## config.mk

```make
export PLATFORM = ihp-sg13g2
export DESIGN_NAME = bram_rr_arbiter
export DESIGN_NICKNAME = d
export VERILOG_FILES = /design/src/rtl/bram_rr_arbiter_pkg.sv /design/src/rtl/bram_rd_tag_pipe.sv /design/src/rtl/bram_rr_arbiter.sv
export SDC_FILE = /design/constraint.sdc
export NUM_CORES = 1
export LEC_CHECK = 0
export ABC_AREA = 1
export BUFFER_PORTS_ARGS = -buffer_cell sg13g2_buf_2
export CAP_MARGIN = 20
export CORE_ASPECT_RATIO = 0.7
export CORE_MARGIN = 25
export CORE_UTILIZATION = 33
export DETAILED_ROUTE_END_ITERATION = 16
export HOLD_SLACK_MARGIN = 0.05
export PLACE_DENSITY = 0.87
export SLEW_MARGIN = 20
export SYNTH_ARGS = -nofsm -noshare
export SYNTH_HDL_FRONTEND = slang
export SYNTH_HIERARCHICAL = 1
export SYNTH_SLANG_ARGS = --single-unit
```

## constraint.sdc

```tcl
create_clock -name axi_clock -period 1.9 [get_ports axi_clock]
set_clock_uncertainty 0.15 [all_clocks]
set_input_delay 0.38 -clock axi_clock [delete_from_list [all_inputs] [get_ports axi_clock]]
set_output_delay 0.38 -clock axi_clock [all_outputs]
set_load 0.05 [all_outputs]
```

## src/rtl/bram_rr_arbiter_pkg.sv

```systemverilog
// rtl/bram_rr_arbiter_pkg.sv - shared types and helpers for the BRAM round-robin arbiter
// Round-robin pick works on a fixed MAX_REQ-wide vector; callers truncate to their own width.
package bram_arb_pkg;

  typedef enum logic {
    IDLE   = 1'b0,
    LOCKED = 1'b1
  } arb_state_e;

  localparam int MAX_REQ = 8;

  function automatic int id_width(input int n);
    return (n > 1) ? $clog2(n) : 1;
  endfunction

  localparam int ID_W = id_width(MAX_REQ);

  function automatic logic [MAX_REQ-1:0] rr_pick(input logic [MAX_REQ-1:0] valid,
                                                 input int ptr,
                                                 input int n);
    logic [MAX_REQ-1:0] rot;
    int                 idx;
    logic               found;
    rr_pick = '0;
    found   = 1'b0;
    for (int k = 0; k < MAX_REQ; k++) begin
      idx = ptr + k;
      if (idx >= n) idx -= n;
      rot = valid >> idx;
      if ((k < n) && !found && rot[0]) begin
        rr_pick = MAX_REQ'(1) << idx;
        found   = 1'b1;
      end
    end
  endfunction

endpackage

```

## src/rtl/bram_rd_tag_pipe.sv

```systemverilog
// rtl/bram_rd_tag_pipe.sv - {valid,id} delay line matching the BRAM read latency
// Tail entry marks which requester owns the bram_dout word of the current cycle.
module bram_rd_tag_pipe #(
  parameter int DEPTH = 1,
  parameter int ID_W  = 2
) (
  input  logic            axi_clock,
  input  logic            rst,
  input  logic            push_valid,
  input  logic [ID_W-1:0] push_id,
  output logic            tail_valid,
  output logic [ID_W-1:0] tail_id,
  output logic            any_valid
);

  logic [DEPTH-1:0]           vld;
  logic [DEPTH-1:0][ID_W-1:0] ids;

  always_ff @(posedge axi_clock or posedge rst) begin
    if (rst) begin
      vld <= '0;
      ids <= '0;
    end else begin
      vld[0] <= push_valid;
      ids[0] <= push_id;
      for (int i = 1; i < DEPTH; i++) begin
        vld[i] <= vld[i-1];
        ids[i] <= ids[i-1];
      end
    end
  end

  assign tail_valid = vld[DEPTH-1];
  assign tail_id    = ids[DEPTH-1];
  assign any_valid  = |vld;

endmodule

```

## src/rtl/bram_rr_arbiter.sv

```systemverilog
// rtl/bram_rr_arbiter.sv - round-robin single-port BRAM sharing with burst lock and read routing
// resp_data passes bram_dout straight through; BRAM_LATENCY already includes any BRAM output register.
module bram_rr_arbiter
  import bram_arb_pkg::*;
#(
  parameter int NUM_REQ      = 3,
  parameter int DATA_WIDTH   = 32,
  parameter int ADDR_WIDTH   = 10,
  parameter int BRAM_LATENCY = 1
) (
  input  logic                          axi_clock,
  input  logic                          rst,
  input  logic [NUM_REQ-1:0]            req_valid,
  output logic [NUM_REQ-1:0]            req_ready,
  input  logic [NUM_REQ-1:0]            req_we,
  input  logic [NUM_REQ-1:0]            req_last,
  input  logic [NUM_REQ*ADDR_WIDTH-1:0] req_addr,
  input  logic [NUM_REQ*DATA_WIDTH-1:0] req_din,
  output logic [NUM_REQ-1:0]            resp_valid,
  output logic [DATA_WIDTH-1:0]         resp_data,
  output logic                          bram_en,
  output logic                          bram_we,
  output logic [ADDR_WIDTH-1:0]         bram_addr,
  output logic [DATA_WIDTH-1:0]         bram_din,
  input  logic [DATA_WIDTH-1:0]         bram_dout,
  output logic                          busy
);

  localparam int IDW = id_width(NUM_REQ);

  arb_state_e         state, state_nxt;
  logic [IDW-1:0]     owner, owner_nxt;
  logic [IDW-1:0]     rr_ptr, rr_ptr_nxt;
  logic [MAX_REQ-1:0] valid_ext;
  logic [NUM_REQ-1:0] pick;
  logic               accept;
  logic [IDW-1:0]     win;
  logic               win_last;
  logic [IDW-1:0]     sel;
  logic               tail_valid;
  logic [IDW-1:0]     tail_id;
  logic               pipe_any;

  // Grant: owner-only while locked, otherwise first valid from rr_ptr onward.
  always_comb begin
    valid_ext                = '0;
    valid_ext[NUM_REQ-1:0]   = req_valid;
    pick                     = NUM_REQ'(rr_pick(valid_ext, int'(rr_ptr), NUM_REQ));
    req_ready                = '0;
    if (state == LOCKED) begin
      for (int i = 0; i < NUM_REQ; i++)
        if (owner == IDW'(i)) req_ready[i] = req_valid[i];
    end else begin
      req_ready = pick;
    end
    accept   = |req_ready;
    win      = '0;
    win_last = 1'b0;
    for (int i = 0; i < NUM_REQ; i++) begin
      if (req_ready[i]) begin
        win      = IDW'(i);
        win_last = req_last[i];
      end
    end
  end

  always_ff @(posedge axi_clock or posedge rst) begin
    if (rst) begin
      state  <= IDLE;
      owner  <= '0;
      rr_ptr <= '0;
    end else begin
      state  <= state_nxt;
      owner  <= owner_nxt;
      rr_ptr <= rr_ptr_nxt;
    end
  end

  always_comb begin
    state_nxt  = state;
    owner_nxt  = owner;
    rr_ptr_nxt = rr_ptr;
    if (accept) begin
      if (win_last) begin
        state_nxt  = IDLE;
        rr_ptr_nxt = (win == IDW'(NUM_REQ - 1)) ? '0 : win + IDW'(1);
      end else begin
        state_nxt = LOCKED;
        owner_nxt = win;
      end
    end
  end

  // Idle cycles park the address/data mux on rr_ptr's slice.
  always_comb begin
    sel       = accept ? win : rr_ptr;
    bram_en   = accept;
    bram_we   = 1'b0;
    bram_addr = '0;
    bram_din  = '0;
    for (int i = 0; i < NUM_REQ; i++) begin
      if (sel == IDW'(i)) begin
        bram_addr = req_addr[i*ADDR_WIDTH +: ADDR_WIDTH];
        bram_din  = req_din[i*DATA_WIDTH +: DATA_WIDTH];
        bram_we   = accept & req_we[i];
      end
    end
    resp_valid = '0;
    for (int i = 0; i < NUM_REQ; i++)
      resp_valid[i] = tail_valid && (tail_id == IDW'(i));
    resp_data = bram_dout;
    busy      = (state == LOCKED) | pipe_any;
  end

  bram_rd_tag_pipe #(
    .DEPTH (BRAM_LATENCY),
    .ID_W  (IDW)
  ) u_tag_pipe (
    .axi_clock  (axi_clock),
    .rst        (rst),
    .push_valid (accept & ~bram_we),
    .push_id    (win),
    .tail_valid (tail_valid),
    .tail_id    (tail_id),
    .any_valid  (pipe_any)
  );

endmodule
```

**Yosys cells after proc, flatten, opt, wreduce, memory -nomap -nowiden**

Index checks and enable logic that the tools add are counted.

- Input bits: 169
- Output and inout port bits: 83
- Register bits after elaboration: 8
- Word-level logic and storage cells: 76

- Shifts and indexed selects: 6
- Reductions and logical operators: 13
- $add $sub $neg: 6
- Magnitude comparators: 3
- Eq/ne operators: 7
- Mux-type cells: 29
- Bitwise logic cells: 7

Operators by type and width:

| kind | count |
|---|---|
| 2-to-1 mux 32 bit | 6 |
| left shift 1 x 32 -> 3 bit (first input constant) | 3 |
| right shift 3 x 32 -> 1 bit | 3 |
| 2-to-1 mux 10 bit | 3 |
| 2-to-1 mux 1 bit | 13 |
| 2-to-1 mux 3 bit | 4 |
| equality test 2 bit (second input constant) | 4 |
| subtractor 3 x 2 -> 4 bit (second input constant) | 2 |
| equality test 2 x 1 -> 1 bit (second input constant) | 3 |
| >= comparator 3 x 2 -> 1 bit (second input constant) | 2 |
| logical NOT 2 bit | 3 |
| 2-to-1 mux 2 bit | 3 |
| logical AND 1 bit | 5 |
| AND 1 bit | 4 |
| AND reduction 2 bit | 2 |
| adder 2 x 1 -> 3 bit (second input constant) | 1 |
| adder 2 x 2 -> 3 bit (second input constant) | 1 |
| OR reduction 3 bit | 1 |
| subtractor 2 x 2 -> 3 bit (second input constant) | 1 |
| adder 2 x 1 -> 2 bit (second input constant) | 1 |
| >= comparator 2 bit (second input constant) | 1 |
| logical NOT 1 bit | 2 |
| NOT 1 bit | 2 |
| bitwise OR 1 bit | 1 |

**Longest topological paths before layout**

Gate-level depths: netlist (run 1).

- Depth after elaboration: 20
- Depth in mapped cells: 18
- Gate-level depth less buffers: 17

**By module**

The synthesis (run 1) kept the hierarchy.

By module, submodules not included:

| module | seq. area each (um^2) | area an instance (um^2) | times used | cells each |
|---|---|---|---|---|
| bram_rr_arbiter | 244.9 | 3,024.6 | 1 | 327 |
| bram_rd_tag_pipe | 147.0 | 161.5 | 1 | 5 |

**Worst setup path before layout (run 1)**

Ideal clock, no wire load.

- Path type: input to output
- Start: in req_valid[2]
- End: out bram_we
- Buffers on the path: 0
- Slack: -0.575 ns
- Stages on the path: 13
- Data required time: 1.370 ns
- Arrival: 1.945 ns
- Cells stage by stage: nor2b_2 -> nor2_2 -> nand2_2 -> inv_2 -> nand3_1 -> a21oi_2 -> nor3_1 -> nand3_1 -> nand2_1 -> nor2_2 -> nand2_2 -> nor2b_1 -> nor2b_1

- Elaborated cells on any way between the ends: 27
- Classes of those cells: 2 x eq/ne; 3 x shift; 13 x mux; 3 x bitwise; 6 x reduce/logical

RTL lines:

| item | RTL line | RTL |
|---|---|---|
| start: declaration | bram_rr_arbiter.sv:13 | `input logic [NUM_REQ-1:0] req_valid,` |
| right shift 3 x 32 -> 1 bit | bram_rr_arbiter_pkg.sv:29 | `rot = valid >> idx;` |
| 2-to-1 mux 1 bit | bram_rr_arbiter_pkg.sv:30 | `if ((k < n) && !found && rot[0]) begin` |
| logical NOT 1 bit | bram_rr_arbiter_pkg.sv:30 |  |
| logical AND 1 bit | bram_rr_arbiter_pkg.sv:30 |  |
| 2-to-1 mux 1 bit | bram_rr_arbiter_pkg.sv:30 |  |
| logical NOT 1 bit | bram_rr_arbiter_pkg.sv:30 |  |
| logical AND 1 bit | bram_rr_arbiter_pkg.sv:30 |  |
| 2-to-1 mux 3 bit | bram_rr_arbiter_pkg.sv:30 |  |
| 2-to-1 mux 3 bit (*) | bram_rr_arbiter.sv:50 | `if (state == LOCKED) begin` |
| net req_ready[2] | bram_rr_arbiter.sv:14 | `output logic [NUM_REQ-1:0] req_ready,` |
| OR reduction 3 bit or 2-to-1 mux 2 bit (tied branches) | bram_rr_arbiter.sv:56, bram_rr_arbiter.sv:60 |  |
| 2-to-1 mux 2 bit | bram_rr_arbiter.sv:96 | `sel = accept ? win : rr_ptr;` |
| logical NOT 2 bit | bram_rr_arbiter.sv:102 | `if (sel == IDW'(i)) begin` |
| 2-to-1 mux 1 bit (2 in a row) | bram_rr_arbiter.sv:102 |  |
| 2-to-1 mux 1 bit (*) | bram_rr_arbiter.sv:102 |  |
| end: declaration | bram_rr_arbiter.sv:22 | `output logic bram_we,` |

The timed path passes the listed nets; every way through them passes the cells marked *.

**Worst setup path after layout (run 1)**

- Start: reg rr_ptr[1]
- End: out bram_din[3]

- Cells in the longest elaborated chain, start to end: 18
- Elaborated cells on any way between the ends: 37
- Classes of those cells: 5 x add/sub; 3 x order compare; 2 x eq/ne; 6 x shift; 15 x mux; 6 x reduce/logical

Ends and longest elaborated chain:

| item | RTL line | RTL |
|---|---|---|
| start: declaration | bram_rr_arbiter.sv:33 | `logic [IDW-1:0] rr_ptr, rr_ptr_nxt;` |
| start signal: assignment | bram_rr_arbiter.sv:75 | `rr_ptr <= rr_ptr_nxt;` |
| parallel branches: the longest is 13 deep, another holds subtractor 3 x 2 -> 4 bit | n/a |  |
| 2-to-1 mux 2 bit (*) | bram_rr_arbiter.sv:96 |  |
| logical NOT 2 bit | bram_rr_arbiter.sv:102 |  |
| 2-to-1 mux 32 bit (2 in a row) | bram_rr_arbiter.sv:102 |  |
| 2-to-1 mux 32 bit (*) | bram_rr_arbiter.sv:102 |  |
| end: declaration | bram_rr_arbiter.sv:24 | `output logic [DATA_WIDTH-1:0] bram_din,` |

Mark *: on every way between the ends.

==> impl_results.md, run 1 <==
* Run status: complete, but fails checks
* Violated checks: setup timing
* # Taps at 0
* # setup viols final at 47
* Yosys warnings at 4
* FMAX at 402 MHz
* Drt pass-1 iters at 4
* DIE AREA at about 22000 um2
* Slew Viols, Final at 0
* Worst rel slew slack at 93.6%
* Clk slew on worst S/H paths at ~0.04 ns
* RSZ-0062 raised after global routing: yes
* Port bufs at between 150 and 200
* Initial core utilization at 34.4%
* Antenna Cells at 0
* Hold endpoint: owner[1]
* Max FO, Critical Path at 8
* Share of cells above drive strength 1 at a little over three fifths
* R2R Path Start: rr_ptr[1]
* Vias in the first global route at a little over 3000
* Max-fanout violation count at 0
* Mapped Cells at about 330
* CTS sink cnt at 8
* Root Buffer: buf_4
* Skew-Pair Late Insertion Delay at around 0.16 ns
* Reg2Reg Depth at 20
* Wire per inst at between 20 and 30 um
* Cts bufs inserted at 3
* Placed insts at 551
* Final period util at 131%
* Fin. Hold Viols at 0
* Core Footprint at between 9000 and 10000 um2
* Setup crit end kind: output port
* Critical Path AT at 1.95 ns
* Crit start category: flop
* Worst Min Path Start: owner[1]
* Hold_buf cts at 0
* Register area share after synthesis at between 10% and 20%
* ANT nets after route at 0
* Via density at 5.26
* Die width at around 170 um
* Most frequent cells after synthesis: nand2_1 (108), nand3_1 (55), nand2_2 (50)
* Max clock buf depth at 2
* Avg Cell Area, Syn at roughly 9.6 um2
* Mapped Nets at roughly 500
* Detailed Route WL at approximately 17000 um
* Worst reg2reg endpoint: u_tag_pipe/any_valid
* Hold Crit Class: flop to flop
* WP data required at 1.37 ns
* Post-route setup slack at -0.585 ns
* Final #Nets at 750
* Post-Syn Area at about 3200 um2
* Post-route setup TNS at -22.91 ns
* Leading area contributor after synthesis: nand2_1
* Grt ovf at 0
* H-Tree Depth at 1
* Crit path time final at between 2 and 2.5 ns
* Main synth FF type: dfrbpq_1
* Area contributors post-synth: nand2_1 (25%), nand2_2 (17%), nand3_1 (16%)
* Yosys cell types at 20
* Die height at about 130 um
* Via count at 3047
* Ports at roughly 250
* Hold-critical path depth at 2
* Initial antenna violation count at 0
* Post-synth top area share at between 20% and 30%
* Max capacitance violation total at 0
* Post-place setup slack at -0.568 ns
* CP Class: flop to output port
* Worst slew pin tran at around 0.16 ns
* Flop-to-flop setup slack at -0.05 ns
* Syn-to-layout area delta at 112%
* Largest net degree at the start of global routing at 9
* All-Layer GR Usage at under 10%
* CTS tree: done
* Gpl congestion at approximately 0.62
* Row cnt at 21
* Final std cells w/o fill at about 580
* Most common cell in the netlist: nand2_1
* Synth Register Bits at 8
* Drt drc at 0
* Post-detail-place hpwl at around 13000 um
* DRC marker count from the first detailed-route iteration at roughly 250
* First-pass GRT wire length at 24200 um
state kept, by name, indices dropped and copies added (netlist names):
register,cells
u_tag_pipe/any_valid,1
u_tag_pipe/tail_id,2
state,1
owner,2
rr_ptr,2
metrics by stage:
stage | utilization [%] | area, um2 | hold WS [ns]
after floorplan | - | 3250 | 0.129
after global placement | 56.7 | 5250 | 0.158
after detailed placement | 56.7 | 5250 | 0.172
after CTS | 70.2 | 6500 | 0.182
after global routing | 72.9 | 6750 | 0.223
final | 72.9 | 6750 | 0.186
routing by layer:
layer	routed length, um	vias up	GRT usage (%)
Metal2	9970	1415	27.7
Metal5	24	-	0
Metal3	6160	110	13.0
Metal1	-	1514	-
Metal4	740	8	0.285
critical path, stage by stage, from the launching register on:
cell and delay [ns]:
dfrbpq_2 0.23, buf_2 0.10, nor2_2 0.04, nand2_2 0.04
nand2_2 0.06, nor2_2 0.12, nand2_2 0.08, nor2_2 0.09
nand2_2 0.07, nand2_2 0.04, nand2_2 0.04, nand3_1 0.06
nor2_2 0.06, a21oi_2 0.10, inv_2 0.06, nor2_2 0.11
buf_8 0.13, buf_2 0.09, nand2_1 0.08, nand3_1 0.08
buf_8 0.10
cells by family (layout without fill, tap and decap cells):
group                     count (synthesis)  in the layout  share of synthesized area [%]
AOI/OAI and AO/OA                        10             10                           3.53
and+or+nand+nor                         249            249                           67.5
xor gates and xnor gates                  1              1                          0.456
buffers and inverters                    64            311                           16.2
DFF                                       8              8                           12.3
how the worst max path moves through the flow:
stage,end,slack (ns),startpoint
after floorplan,bram_addr[2],-0.41,req_valid[2]
after global placement,bram_addr[9],-0.45,req_valid[0]
final,bram_din[3],-0.58,rr_ptr[1]
after CTS,bram_addr[2],-0.51,rr_ptr[1]
after global routing,bram_din[3],-0.74,rr_ptr[1]
after detailed placement,bram_we,-0.57,req_valid[2]
cell usage in the layout, fill, tap and decap left out, drive strengths merged:
master / synthesis / routed
buf: 45 / 292
nand2: 158 / 158
inv: 19 / 19
and3: 1 / 1
o21ai: 6 / 6
nor2: 24 / 24
nand3: 55 / 55
nor3: 5 / 5
xnor2: 1 / 1
a21oi: 4 / 4
dfrbpq: 8 / 8
nor2b: 5 / 5
nand2b: 1 / 1
timing repair:
action                                 in CTS  in global routing
endpoints found under the hold margin       0                  0
pin swaps                                  54                 28
gates resized for setup                   160                 37
setup buffers                              23                  9
setup endpoints to repair                  51                 51
final cells by class:
cell class / count / area, um2
fillers: 410 / 2510
multi-input cells: 260 / 2490
flip-flops and latches: 8 / 396
inverters: 19 / 131
repair buffers: 289 / 3690
clock buffers: 3 / 43.5
Power of run 1 is left out: the tool's default activity adds up to more than one toggle a clock period on the data nets, which glitch-free logic cannot reach.
==> inputs of run 2 (changes only) <==
Settings changed: CORE_MARGIN 25 to unset.
==> run 2 against run 1 <==
  * Global-route usage increased by 1.5 points
  * Hold slack improved by 0.026 ns
  * Via count is 8.0% higher
  * Die area decreased by 19%
  * The run still ends with setup timing unresolved
  * Register-to-register slack lost 0.50 ns
  * Wire length fell by 0.83%
  * Fmax down 2.6%
  * Clock-buffer cell count unchanged
==> impl_results.md, run 2 (synthesis gave the netlist of run 1 again) <==
* Reg2Reg Depth at 26
* Buf/Inv on CP at 7
* Row cnt at 21
* Detailed Route WL at 16700 um
* Gpl congestion at 0.601
* RSZ-0062 raised after global routing: yes
* Core Footprint at about 9300 um2
* Hold-critical path depth at 2
* Root Buffer: buf_4
* Fin. Hold Viols at 0
* CP Class: input port to output port
* Max-fanout violation count at 0
* Crit-path slowest cell: nand3_1
* FMAX at 392 MHz
* Most frequent cells in the layout: buf_2 (153), buf_1 (98), nand2_2 (96)
* # Taps at 0
* Drt drc at 0
* ANT nets after route at 0
* R2R Path Start: rr_ptr[0]
* Crit start category: input port
* End-of-flow core utilization at about three quarters
* Clk slew on worst S/H paths at 0.04 ns
* Initial antenna violation count at 0
* Skew-Pair Late Insertion Delay at roughly 0.17 ns
* DIE AREA at 17900 um2
* Max incr delay on CP at ~0.15 ns
* Syn-to-layout area delta at 122%
* Fill cells at approximately 420
* Final period util at 134%
* Setup crit end kind: output port
* Ports at 252
* Run status: complete, but fails checks
* H-Tree Depth at 1
* Worst rel slew slack at a little over nine tenths
* Max clock buf depth at 2
* First-pass GRT wire length at roughly 23000 um
* Vias in the first global route at approximately 3100
* Final std cells w/o fill at 612
* Die width at about 150 um
* Post-route setup slack at -0.650 ns
* Initial core utilization at between 30% and 40%
* WP depth at 18
* Max capacitance violation total at 0
* CTS sink cnt at 8
* DRT Metal2 WL at just under 9000 um
* Slew Viols, Final at 0
* Critical Path AT at between 2 and 2.5 ns
* Commonest non-fill, non-tap cell in the layout: buf_2
* Crit path time final at 2.55 ns
* Via density at about 5.4
* Share of cells above drive strength 1 at between 50% and 60%
* CTS tree: done
* Die height at approximately 120 um
* Antenna Cells at 0
* Critical Path, Cell by Cell: buf_2 > nand3_1 > nand2_2 > nor2_2 > buf_1 > a21oi_2 > buf_1 > a21oi_2 > buf_1 > nor3_2 > nand3_1 > nand2_2 > nor2_2 > buf_8 > buf_16 > nand2_2 > nand3_1 > buf_8
* Grt ovf at 0
* Via count at ~3300
* Hold Crit Class: flop to flop
* Routed wl Metal3 at approximately 6400 um
* Worst Min Path Start: owner[1]
* Crit. Startpoint: req_valid[2]
* Cts bufs inserted at 3
* All-Layer GR Usage at between 10 and 15%
* Largest net degree at the start of global routing at 9
* Metal4 wire length at approximately 1400 um
* Port bufs at 187
* Max FO, Critical Path at 8
* Drt pass-1 iters at 5
* Wire per inst at 27.4 um
* DRC marker count from the first detailed-route iteration at between 200 and 300
* Hold_buf cts at 0
* Worst slew pin tran at approximately 0.16 ns
* # setup viols final at just over 50
* Final #Nets at 783
* WP data required at roughly 1.4 ns
* Placed insts at roughly 550
* Crit-path leading delay family: simple AND/OR/NAND/NOR gates
* Violated checks: setup timing
* Post-detail-place hpwl at between 10000 and 15000 um
## run 2: worst reg2reg max path, stage delays in order (launching register included)
cell and delay [ns]:
dfrbpq_2 0.25, nand2_2 0.11, nor2b_2 0.08, nor2_2 0.06, nand2_2 0.06, buf_2 0.09, inv_2 0.03, nand3_1 0.05
buf_1 0.08, nand2_2 0.06, nand2_2 0.04, nand3_1 0.12, nor2_2 0.11, a21oi_2 0.09, buf_1 0.11, nand3_1 0.08
buf_1 0.08, buf_1 0.06, buf_1 0.06, buf_1 0.06, buf_1 0.07, buf_1 0.08, buf_1 0.06, buf_1 0.07
buf_1 0.07, nand3_1 0.08, nor2_1 0.06
## run 2: per-stage QoR
step           setup slack [ns]  setup TNS (ns)  area [um2]  hold slack (ns)
2_1_floorplan            -0.412          -17.53        3250            0.129
3_3_place_gp             -0.480          -19.47        5260            0.146
3_5_place_dp             -0.573          -22.62        5260            0.156
4_1_cts                  -0.497          -20.67        6480            0.163
5_1_grt                  -0.824          -36.35        7070            0.231
6_report                 -0.650          -27.77        7070            0.211
## run 2: area by class of cell
class                           count  area (um2)  area share, %
Inverter                           19         136           1.93
Multi-Input combinational cell    260        2500           35.4
Clock buffer                        3        43.5          0.616
Sequential cell                     8         396           5.60
Timing Repair Buffer              322        3990           56.5
## run 2: final timing paths
check                                        to  slack (ns)
max                                bram_din[12]       -0.65
min                                    owner[1]        0.21
max reg2reg                u_tag_pipe/any_valid       -0.55
min reg2reg                            owner[1]        0.21
max in group asynchronous                 state        1.18
min in group asynchronous  u_tag_pipe/any_valid        0.29
## run 2: what timing repair did
item | 4_1_cts | 5_1_grt
setup buffers | 42 | 27
resized for setup | 132 | 64
pin swaps | 32 | 38
setup endpoints to repair | 48 | 52
## run 2: layer usage
layer	GRT usage, %	vias to the layer above	share of wire, %
Metal5	0	-	0.060
Metal4	1.32	2	8.3
Metal3	15.9	205	38
Metal2	29.8	1504	53
Metal1	-	1580	-
Power of run 2 is left out for the same reason.
